## config.mk

```make
export PLATFORM = ihp-sg13g2
export DESIGN_NAME = rand_share_arb
export DESIGN_NICKNAME = d
export VERILOG_FILES = /design/src/rtl/rand_share_arb.sv
export SDC_FILE = /design/constraint.sdc
export NUM_CORES = 1
export LEC_CHECK = 0
export BUFFER_PORTS_ARGS = -buffer_cell sg13g2_buf_2
export CAP_MARGIN = 20
export CORE_MARGIN = 20
export CORE_UTILIZATION = 57
export CTS_BUF_LIST = sg13g2_buf_8
export DETAILED_ROUTE_END_ITERATION = 7
export PLACE_DENSITY = 0.82
export SLEW_MARGIN = 20
export SYNTH_ARGS = -nofsm -noshare
export SYNTH_HDL_FRONTEND = slang
export SYNTH_SLANG_ARGS = --single-unit
```

## constraint.sdc

```tcl
create_clock -name i_clk -period 1.2 [get_ports i_clk]
set_input_delay 0 -clock i_clk [delete_from_list [all_inputs] [get_ports i_clk]]
set_output_delay 0 -clock i_clk [all_outputs]
set_load 0.01 [all_outputs]
```

## src/rtl/rand_share_arb.sv

```systemverilog
// rand_share_arb: shares one free-running 8-bit LCG between N_REQ requesters.
// Requesters are served round-robin. Each grant yields one 4-bit draw. The draw
// is held with a valid/ack handshake until the owner accepts it, the owner drops
// its request, or the hold times out.
//
// Ports:
//   i_clk      clock
//   i_rst      asynchronous, active-low reset
//   i_req      per-requester draw request (level, held until served)
//   i_ack      per-requester accept; only the granted bit is looked at in HOLD
//   o_grant    one-hot owner of the current draw, 0 when idle
//   o_valid    o_number is valid for the o_grant owner
//   o_number   drawn value, lcg[5:2] at the DRAW edge, kept after release
//   o_busy     arbiter is not idle
//   o_timeout  one-cycle pulse when a hold is released by timeout only
module rand_share_arb #(
    parameter int         N_REQ   = 4,
    parameter logic [7:0] SEED    = 8'd17,
    parameter logic [7:0] INC     = 8'd3,
    parameter int         TIMEOUT = 16
) (
    input  logic             i_clk,
    input  logic             i_rst,
    input  logic [N_REQ-1:0] i_req,
    input  logic [N_REQ-1:0] i_ack,
    output logic [N_REQ-1:0] o_grant,
    output logic             o_valid,
    output logic [3:0]       o_number,
    output logic             o_busy,
    output logic             o_timeout
);

    localparam int PW = (N_REQ > 1) ? $clog2(N_REQ) : 1;
    localparam int TW = $clog2(TIMEOUT + 1);

    typedef enum logic [1:0] {
        IDLE = 2'd0,
        DRAW = 2'd1,
        HOLD = 2'd2
    } state_t;

    state_t          state;
    logic [7:0]      lcg;
    logic [7:0]      lcg_next;
    logic [PW-1:0]   ptr;
    logic [PW-1:0]   gidx;
    logic [TW-1:0]   timer;

    logic            sel_found;
    logic [PW-1:0]   sel_idx;
    logic [N_REQ-1:0] sel_onehot;

    logic            rel_ack;
    logic            rel_abandon;
    logic            rel_tmo;

    // (base + off) mod N_REQ for off in 0..N_REQ.
    function automatic logic [PW-1:0] wrap_add(input logic [PW-1:0] base, input int off);
        int s;
        s = int'(base) + off;
        if (s >= N_REQ) s = s - N_REQ;
        return PW'(s);
    endfunction

    // x*5 as a shift-add; every term wraps at 8 bits.
    assign lcg_next = (lcg << 2) + lcg + INC;

    // Round-robin search: first requesting index starting at ptr, wrapping.
    always_comb begin
        // NOTE: every variable gets a default before the loop so no latch is inferred.
        sel_found  = 1'b0;
        sel_idx    = '0;
        sel_onehot = '0;
        for (int i = 0; i < N_REQ; i++) begin
            if (!sel_found && i_req[wrap_add(ptr, i)]) begin
                sel_found = 1'b1;
                sel_idx   = wrap_add(ptr, i);
            end
        end
        sel_onehot[sel_idx] = 1'b1;
    end

    assign rel_ack     = i_ack[gidx];
    assign rel_abandon = ~i_req[gidx];
    assign rel_tmo     = (timer == TW'(TIMEOUT - 1));

    // NOTE: all state uses non-blocking assignments so every register sees pre-edge values.
    always_ff @(posedge i_clk or negedge i_rst) begin
        if (!i_rst) begin
            lcg       <= SEED;
            state     <= IDLE;
            ptr       <= '0;
            gidx      <= '0;
            timer     <= '0;
            o_grant   <= '0;
            o_valid   <= 1'b0;
            o_number  <= 4'd0;
            o_busy    <= 1'b0;
            o_timeout <= 1'b0;
        end else begin
            lcg       <= lcg_next;
            o_timeout <= 1'b0;
            case (state)
                IDLE: begin
                    if (sel_found) begin
                        o_grant <= sel_onehot;
                        gidx    <= sel_idx;
                        o_busy  <= 1'b1;
                        state   <= DRAW;
                    end
                end
                DRAW: begin
                    // Uses the pre-update LCG value at this edge.
                    o_number <= lcg[5:2];
                    o_valid  <= 1'b1;
                    timer    <= '0;
                    state    <= HOLD;
                end
                HOLD: begin
                    if (rel_ack || rel_abandon || rel_tmo) begin
                        o_valid   <= 1'b0;
                        o_grant   <= '0;
                        o_busy    <= 1'b0;
                        ptr       <= wrap_add(gidx, 1);
                        // Ack or abandon on the timeout edge is a normal release.
                        o_timeout <= rel_tmo & ~rel_ack & ~rel_abandon;
                        state     <= IDLE;
                    end else begin
                        timer <= timer + 1'b1;
                    end
                end
                default: state <= IDLE;
            endcase
        end
    end

endmodule
```

---- Word-level counts from Yosys, hierarchy flattened ----
Index checks and enable logic that the tools add are counted.
W data, S select, Z words.
operators by class
  add/sub/neg operators ................... 12
  $lt $le $gt $ge ......................... 12
  equal/unequal tests ..................... 6
  muxes and demuxes ....................... 41
  bitwise logic cells ..................... 4
  reductions and logical operators ........ 18
operator list
  operator               count
  $mux W2                11
  $lt A2 B3 Y1 const B   6
  $mux W1                15
  $bmux W1 S2            6
  $ge A3 B3 Y1 const B   4
  $pmux W5 S2            1
  $reduce_and A2 Y1      5
  $sub A2 B1 Y2 const B  5
  $add A8 B2 Y8 const B  1
  $add A8 B8 Y8          1
  $mux W4                2
  $pmux W4 S2            1
  $add A2 B1 Y3 const B  2
  $add A2 B2 Y3 const B  2
  $ne A2 B2 Y1 const B   3
  $pmux W2 S3            1
  $add A5 B1 Y5 const B  1
  $eq A5 B4 Y1 const B   1
  $mux W5                1
  $logic_and A1 B1 Y1    4
  $pmux W1 S2            2
  $reduce_bool A2 Y1     2
  $ge A2 B3 Y1 const B   1
  $logic_not A1 Y1       3
  other kinds (9)        12
storage, ports and cells
  bits in registers ....................... 30

---- Logic depth before layout (Yosys ltp) ----
Gate-level depths: netlist (run 1).
  depth in word-level cells ............... 20
  gate-level depth with buffers ........... 6

---- Worst setup path before layout (run 1) ----
Ideal clock, no wire load.
  path type ............................... register -> register
  from .................................... register gidx[1]
  to ...................................... register o_grant[2]
  arrival ................................. 931 ps
  required time ........................... 1077 ps
  setup slack ............................. 146 ps
  cell stages (with the launch flop) ...... 4
  path buffers ............................ 0
  path through ............................ dfrbpq_1 mux4_1 o21ai_1 mux2_2
on the way
  cells in the longest elaborated chain, start to end .. 7
RTL lines
  what                                  RTL line  source
  start: declaration                    46        logic [PW-1:0] gidx;
  start signal: assignment              107       gidx <= sel_idx;
  $bmux W1 S2                           84        assign rel_abandon = ~i_req[gidx];
  $mux W1 (implied by the code)         84
  $not A1 Y1                            84
  $logic_or A1 B1 Y1 * (2 in a row)     120       if (rel_ack || rel_abandon || rel_tmo) begin
  $ne A2 B2 Y1 (no source line) *       n/a
  $reduce_and A3 Y1 (no source line) *  n/a
  end signal: assignment                106       o_grant <= sel_onehot;
  end: declaration                      26        output logic [N_REQ-1:0] o_grant,
Every way passes the cells marked *; elsewhere a longest branch is shown, timed or not. The select of a mux whose other input is x is not followed.
A chain may end at the register's enable or synchronous reset.

---- Final worst setup path (run 1) ----
  from .................................... register timer[2]
  to ...................................... register o_grant[0]
on the way
  cells in the longest elaborated chain, start to end .. 4
RTL lines
  what                                RTL line  source
  start: declaration                  47        logic [TW-1:0] timer;
  start signal: assignment            129       timer <= timer + 1'b1;
  $eq A5 B4 Y1                        85        assign rel_tmo = (timer == TW'(TIMEOUT - 1));
  $logic_or A1 B1 Y1                  120
  $ne A2 B2 Y1 (no source line)       n/a
  $reduce_and A3 Y1 (no source line)  n/a
Every way passes these cells.

==> results.txt, run 1 <==
Status - completed
Vias per cell - 6.142
Core area - 3919 µm²
Clock H-tree levels - 2
Flops & latches, synth - 28
Setup CP Type - flop to flop
Site row count - 16
Sequential-to-total area share from yosys stat - 56.42%
Fillers - 178
Final wirelength - 3.893 mm
Die ar. - 11090 µm²
Drt first pass iters - 4
Ports - 21
Slew margin rel. - 86.52%
Routed Antenna Nets - 0
R2r endpoint - o_grant[0]
DR WL/cell - 24.03 µm
Nets - 174
Data required, critical path - 1230 ps
Antenna fix cells - 0
Tot Pwr - 2.958 mW
Pint - 2.298 mW
TritonCTS buffer count - 5
Max-cap violations - 0
Reg clk slew, reported paths - 30 ps
CP max FO - 6
Via count - 995
Skew final - 1.947 ps
Startpoint Class - flop
First-pass GRT wire length - 6.523 mm
FF-to-FF path depth - 6
Most common cell after layout, fill and taps aside - dfrbpq_1
GRT overflow - 0
Reg-to-reg slack, setup - 60 ps
Worst-margin pin slew - 337.9 ps
Number of antenna violations at the first check in global routing - 0
Number of distinct library cells after synthesis - 25
Vias in the first global route - 1042
Max Slew Vio Count - 0
Worst Hold Class - input pin to async pin
Clock power frac - 17.3%
Root Driver - buf_8
Switch share - 22.33%
DRC - 0
Fmax achieved - 0.8791 GHz
Combinational Power Share - 25.1%
# setup viols final - 0
Pwr Density - 1057 nW/µm²
DR iter-0 viols - 70
Critical Path Start - timer[2]
Most frequent cells in the layout - dfrbpq_1, buf_2, o21ai_1
Critical path, cell by cell - nand4_1 > o21ai_1 > o21ai_1 > buf_8 > nor4_2 > a21o_1
CP most frequent cell - o21ai_1
Seq pwr share - 57.7%
Longest Clk Path Bufs - 2
IO buf count - 20
Slowest stage delay, CP - 220 ps
Hold Violations, Final - 0
Tapcells - 0
Worst-skew pair later-pin latency - 140 ps
Post-DP HPWL - 3.029 mm
# clock sinks - 28
R2R Path Start - timer[2]
NetSw - 0.6606 mW
Largest area contributor in the netlist - dfrbpq_1
Period utilization - 94.79%
Gr usage total - 5.475%
Syn Nets - 140
Peak supply drop - 0.009745 V
Mapped Area - 2431 µm²
Effective utilization at floorplan - 62.04%
Metal2 Routed Length - 2.276 mm
Mapped Cells - 130
CTS hold repair buffers - 0
Yosys top cell area share - 56.42%
Final Util - 71.44%
Tmin final - 1137 ps
Height of the die - 105.3 µm
Synth-to-Final Area Change - 15.15%
Metal4 wire length - 81 µm
Metal3 WL - 1.535 mm
Kind of end point of the critical path - flop
Pins over their fanout limit - 0
Final estimated routing congestion in global placement - 0.4706
Mapped Avg Cell Area - 18.70 µm²
Leak - 87.67 nW
Critical Path AT - 1160 ps
Largest net degree at the start of global routing - 9
Chip width - 105.3 µm
Crit-path slowest cell - nand4_1
Top cells by area, synth - dfrbpq_1, o21ai_1, mux2_1, nand2_1, nand2b_1
Post_cts resized - 0
Ratio of cells with drive above 1 in the final layout - 19.14%
Yosys warnings - 1
CTS tree - built
==> per-stage QoR <==
step / instance area (µm²) / cells / setup slack [ps] / TNS (ps) / hold slack (ps)
2_1_floorplan: 2431 / 130 / 146.3 / 0 / 97.01
3_3_place_gp: 2658 / 156 / 113.7 / 0 / 212.4
3_5_place_dp: 2658 / 156 / 52.79 / 0 / 220.2
4_1_cts: 2776 / 161 / 38.08 / 0 / 68.36
5_1_grt: 2800 / 162 / -8.975 / -8.975 / 71.98
6_report: 2800 / 162 / 62.50 / 0 / 69.21
==> state kept, by name, summed over array words and instances, names as in the netlist <==
name,count
state,2
o_number,4
ptr,2
o_grant,4
o_timeout,1
gidx,2
o_busy,1
timer,5
lcg,6
o_valid,1
==> critical path: cells and delay by family (launching register included) <==
kind	cells	cell delay [ps]
buffers and inverters	1	110
AND/OR/NAND/NOR	2	340
AO/OA/AOI/OAI	3	370
flip-flops	1	210
==> layer usage <==
metal	track usage, %	vias up	part of all wire [%]
Metal5	0	-	0
Metal4	0	0	2.1
Metal3	7.537	15	39
Metal2	15.44	439	58
Metal1	-	541	-
==> cell usage after synthesis <==
| master | count |
|---|---|
| nor4_1 | 3 |
| nor2_1 | 6 |
| mux4_1 | 1 |
| and2_1 | 2 |
| nand3_1 | 3 |
| inv_1 | 9 |
| nor4_2 | 1 |
| or3_1 | 1 |
| a21o_1 | 4 |
| mux2_1 | 6 |
| buf_1 | 2 |
| nor2b_1 | 7 |
| nand4_1 | 1 |
| xnor2_1 | 2 |
| nand2b_2 | 1 |
| a21oi_1 | 6 |
| nand2b_1 | 7 |
| o21ai_1 | 16 |
| dfrbpq_1 | 28 |
| mux2_2 | 2 |
| nand2_1 | 11 |
| xor2_1 | 3 |
| nand3b_1 | 1 |
| nor3_1 | 3 |
| a221oi_1 | 4 |
==> how the worst max path moves through the flow <==
stage	endpoint	cells after the start
after floorplan	o_grant[2]	3
after CTS	o_grant[2]	3
after global placement	o_grant[2]	3
after global routing	o_grant[0]	6
after detailed placement	o_grant[0]	5
final	o_grant[0]	6
==> final cells by class <==
type                    instances  area, µm²  area share (%)
clock buffers                   5      117.9           4.213
inverters                       9      48.99           1.750
multi-input cells              91      996.1           35.58
repair buffers                 29      264.9           9.462
flip-flops and latches         28       1372           49.00
==> what timing repair did <==
action / CTS / global route
endpoints found under the setup margin: 0 / 6
setup buffers: 0 / 1
endpoints found under the hold margin: 0 / 0
==> cell families after synthesis <==
logic type / synth area share [%]
multiplexers: 7.687
buffers and inverters: 2.612
flip-flops: 56.42
XOR/XNOR: 2.985
AO/OA/AOI/OAI: 12.69
AND/OR/NAND/NOR: 17.61
==> power groups by stage <==
stage               logic [mW]  registers [mW]  clock network (mW)
finish                   0.741            1.71               0.511
global route             0.824            1.73               0.544
CTS                      0.710            1.71               0.520
detailed placement       0.699            1.72                   0
global placement         0.680            1.71                   0
floorplan                0.445            1.72                   0
Note: power is estimated with default switching activity, not from simulation.
==> run 2: changes to the inputs <==
- SETUP_SLACK_MARGIN: unset -> 0.1
==> run 2 against run 1 <==
Hold slack is essentially flat; design area grew 1.4%; non-clock buffer count grew 3; sequential power is essentially flat; setup slack gained 46 ps; sequential share of layout area shrank 0.59 points; global-route usage is essentially flat; largest cell class unchanged; combinational power grew 2%.
==> results.txt, run 2 (synthesized netlist as in run 1, its figures left out) <==
Data required, critical path - 1180 ps
DR WL/cell - 24.39 µm
FF-to-FF path depth - 4
Unrepaired setup endpoints after global routing - true
Vias per cell - 6.133
Final estimated routing congestion in global placement - 0.4706
Max Slew Vio Count - 0
Regs by FF count - lcg (6), timer (5)
Antenna fix cells - 0
Metal3 Use GR - 7.537%
Busiest layer in global routing - Metal2
Switch share - 22.37%
Die ar. - 11090 µm²
Longest Clk Path Bufs - 2
TritonCTS buffer count - 5
First-pass GRT wire length - 6.530 mm
Tapcells - 0
Clock power frac - 17.1%
Final wirelength - 4.024 mm
Hold Violations, Final - 0
Kind of end point of the critical path - flop
Effective utilization at floorplan - 62.04%
Worst Hold Class - input pin to async pin
Synth-to-Final Area Change - 16.72%
Number of antenna violations at the first check in global routing - 0
Reg clk slew, reported paths - 30 ps
Combinational Power Share - 25.4%
IO buf count - 20
Largest net degree at the start of global routing - 9
R2R Path Start - gidx[1]
Root Driver - buf_8
Reg-to-reg slack, setup - 110 ps
GRT Metal4 Usage - 0%
Ratio of cells with drive above 1 in the final layout - 21.82%
DR iter-0 viols - 124
Peak supply drop - 0.009353 V
Clock H-tree levels - 2
Place WS - 52.79 ps
GR Metal2 Demand/Resource - 15.49%
CTS hold repair buffers - 0
Ports - 21
Most frequent cells in the layout - dfrbpq_1, buf_2, o21ai_1
Site row count - 16
Skew final - 2.074 ps
Max reg flops - 6
Period utilization - 90.94%
Worst-margin pin slew - 327.9 ps
Height of the die - 105.3 µm
Final setup margin - 108.7 ps
Slew margin rel. - 86.92%
Final Util - 72.41%
Fmax achieved - 0.9163 GHz
Core area - 3919 µm²
Seq pwr share - 57.4%
Status - completed
Via count - 1012
Post-DP HPWL - 3.029 mm
Pins over their fanout limit - 0
Nets - 177
GRT overflow - 0
Drt first pass iters - 4
Critical Path AT - 1070 ps
Chip width - 105.3 µm
NetSw - 0.6657 mW
# setup viols final - 0
Setup CP Type - flop to flop
Gr usage total - 5.485%
CP max FO - 7
Most common cell after layout, fill and taps aside - dfrbpq_1
Leak - 86.79 nW
Startpoint Class - flop
Tmin final - 1091 ps
Pint - 2.311 mW
Biggest register - lcg
DRC - 0
TNS Setup - 0 ps
WHS - 69.22 ps
Worst-skew pair later-pin latency - 140 ps
Routed Antenna Nets - 0
R2r endpoint - timer[2]
Max-cap violations - 0
Vias in the first global route - 1050
Tot Pwr - 2.976 mW
CTS tree - built
# clock sinks - 28
Pwr Density - 1049 nW/µm²
==> run 2: cell count changes in the layout (fill, tap and decap cells not counted) <==
cell,previous run,this run
nor2_1,6,5
nor3_1,3,2
nor2_2,0,1
dfrbpq_1,28,27
buf_1,7,8
buf_2,21,23
dfrbpq_2,0,1
nor3_2,0,1
==> run 2: area by class of cell <==
type                    instances  area [µm²]
inverters                       9       48.99
repair buffers                 32       290.3
fillers                       172        1081
multi-input cells              91        1007
clock buffers                   5       117.9
flip-flops and latches         28        1374
==> run 2: timing repair <==
action                                  in CTS  in global routing
resized for setup                            1                  3
setup buffers                                2                  2
pin swaps                                    2                  2
endpoints found under the setup margin       5                 11
==> run 2: how the worst max path moves through the flow <==
stage,from,endpoint,slack (ps),cells after the start
after detailed placement,timer[2],o_grant[0],50,5
after global placement,gidx[1],o_grant[2],110,3
after floorplan,gidx[1],o_grant[2],150,3
after global routing,state[1],timer[2],70,5
final,gidx[1],timer[2],110,4
after CTS,gidx[1],timer[0],100,4
==> run 2: worst max-delay path, cell delays in order, from the launching register on <==
cell and delay [ps]:
dfrbpq_2 210, mux4_1 260, nand2b_2 130, buf_2 130
a221oi_1 200
==> run 2: power by group through the flow <==
stage	logic [mW]	registers, mW	clock network [mW]
6_report	0.757	1.71	0.510
5_1_grt	0.837	1.73	0.544
4_1_cts	0.752	1.71	0.520
3_5_place_dp	0.699	1.72	0
3_3_place_gp	0.680	1.71	0
2_1_floorplan	0.445	1.72	0
==> run 2: metal layers <==
metal	vias up	wire [µm]	part of all wire [%]
Metal3	20	1581	39
Metal2	445	2332	58
Metal5	-	0	0
Metal4	0	111	2.8
Metal1	547	-	-
==> run 2: metrics by stage <==
stage / area [µm²] / std cells
finish: 2838 / 165
global route: 2838 / 165
global placement: 2658 / 156
floorplan: 2431 / 130
detailed placement: 2658 / 156
CTS: 2809 / 163
==> run 3: changes to the inputs <==
- PLACE_DENSITY: 0.82 -> 0.79
==> run 3 against run 2 <==
Clock power hardly changed; sequential cell count is the same; critical path depth rose by 2; largest cell class unchanged; combinational power decreased by 4.0%; clock skew is 0.69 ps lower; die area is the same.
==> results.txt, run 3 (synthesized netlist as in run 1, its figures left out) <==
Status - completed
CP max FO - 4
TNS Setup - 0 ps
Root Driver - buf_8
Tapcells - 0
Height of the die - 105.3 µm
Fillers - 180
Nets - 179
Slew margin rel. - 87.73%
Max-cap violations - 0
CTS tree - built
GRT overflow - 0
WHS - 100.6 ps
Clock H-tree levels - 2
Tmin final - 1043 ps
Final estimated routing congestion in global placement - 0.4740
TritonCTS buffer count - 5
DR WL/cell - 22.17 µm
Register Area - 1374 µm²
Hold Violations, Final - 0
Final non-filler cell total - 167
Data required, critical path - 1230 ps
# setup viols final - 0
Slowest stage delay, CP - 210 ps
Critical Path AT - 1070 ps
Startpoint Class - flop
Synth-to-Final Area Change - 15.97%
Critical path, cell by cell - nand4_1 > o21ai_1 > o21ai_1 > buf_1 > nor4_2 > a21o_1
Pins over their fanout limit - 0
First-pass GRT wire length - 5.947 mm
IO buf count - 20
Peak supply drop - 0.01221 V
Most common cell after layout, fill and taps aside - dfrbpq_1
Fmax achieved - 0.9591 GHz
Ratio of cells with drive above 1 in the final layout - 17.96%
Die ar. - 11090 µm²
Crit-path slowest cell - dfrbpq_1
Longest Clk Path Bufs - 2
Footprint of the multi-input gates - 996.1 µm²
Skew final - 1.383 ps
Largest net degree at the start of global routing - 9
Final wirelength - 3.702 mm
Setup CP Type - flop to flop
Routed Antenna Nets - 0
Most frequent cells in the layout - dfrbpq_1, buf_2, o21ai_1
Worst-margin pin slew - 307.5 ps
Chip width - 105.3 µm
Gr usage total - 4.920%
Via count - 1024
Drt first pass iters - 4
Final Util - 71.94%
Biggest register - lcg
Period utilization - 86.88%
Vias per cell - 6.132
Max reg flops - 6
DRC - 0
Tot Pwr - 2.937 mW
Worst-skew pair later-pin latency - 140 ps
Worst Hold Class - input pin to async pin
Vias in the first global route - 1028
Effective utilization at floorplan - 62.04%
Core area - 3919 µm²
Unrepaired setup endpoints after global routing - true
Ports - 21
Antenna fix cells - 0
Reg clk slew, reported paths - 30 ps
Leak - 86.43 nW
Post-DP HPWL - 2.916 mm
Max Slew Vio Count - 0
Site row count - 16
Number of antenna violations at the first check in global routing - 0
Placed cell count - 157
Regs by FF count - lcg (6), timer (5)
Kind of end point of the critical path - flop
DR iter-0 viols - 28
# clock sinks - 28
Pwr Density - 1042 nW/µm²
CP most frequent cell - o21ai_1
==> run 3: worst paths after layout <==
kind                                 start         end  slack [ps]  depth (start not counted)
worst max-delay path              timer[0]  o_grant[0]         160                          6
worst min-delay path                 i_rst    timer[0]         100                          1
worst max register to register    timer[0]  o_grant[0]         160                          6
worst min register to register  o_grant[3]  o_grant[3]         280                          2
max in group asynchronous            i_rst   o_timeout         810                          2
min in group i_clk                i_req[3]  o_grant[3]         200                          5
==> run 3: cell type report <==
class                           instances  share of cell area [%]
Clock buffer                            5                   4.183
Inverter                                9                   1.737
Multi-Input combinational cell         91                   35.33
Sequential cell                        28                   48.71
Timing Repair Buffer                   34                   10.04
==> run 3: repair_timing <==
| action | CTS | global route |
|---|---|---|
| setup buffers | 0 | 5 |
| hold buffers | 0 | 0 |
| endpoints found under the hold margin | 0 | 0 |
| resized for setup | 1 | 0 |
| setup endpoints to repair | 3 | 8 |
| pin swaps | 1 | 2 |
==> run 3: through the flow <==
| stage | worst slack [ps] | area (µm²) |
|---|---|---|
| CTS | 109.2 | 2783 |
| detailed placement | 76.75 | 2664 |
| finish | 157.4 | 2820 |
| global placement | 111.9 | 2664 |
| global route | 73.05 | 2820 |
| floorplan | 146.3 | 2431 |
==> run 3: routing by layer <==
metal	vias up	wire length, µm	track usage (%)
Metal1	558	-	-
Metal2	462	2118	12.80
Metal3	4	1569	7.570
Metal4	0	13	0
Metal5	-	0	0
==> run 3: where the power goes <==
part	switching, mW	internal [mW]	total (mW)
Combinational	0.340	0.387	0.727
Clock	0.199	0.307	0.507
Sequential	0.108	1.60	1.70
==> run 3: critical path: cells and delay by family, from the launching register on <==
kind / cells / cell delay [ps]
buf+inv: 1 / 90
compound gates: 3 / 330
flops: 1 / 210
simple gates: 2 / 290
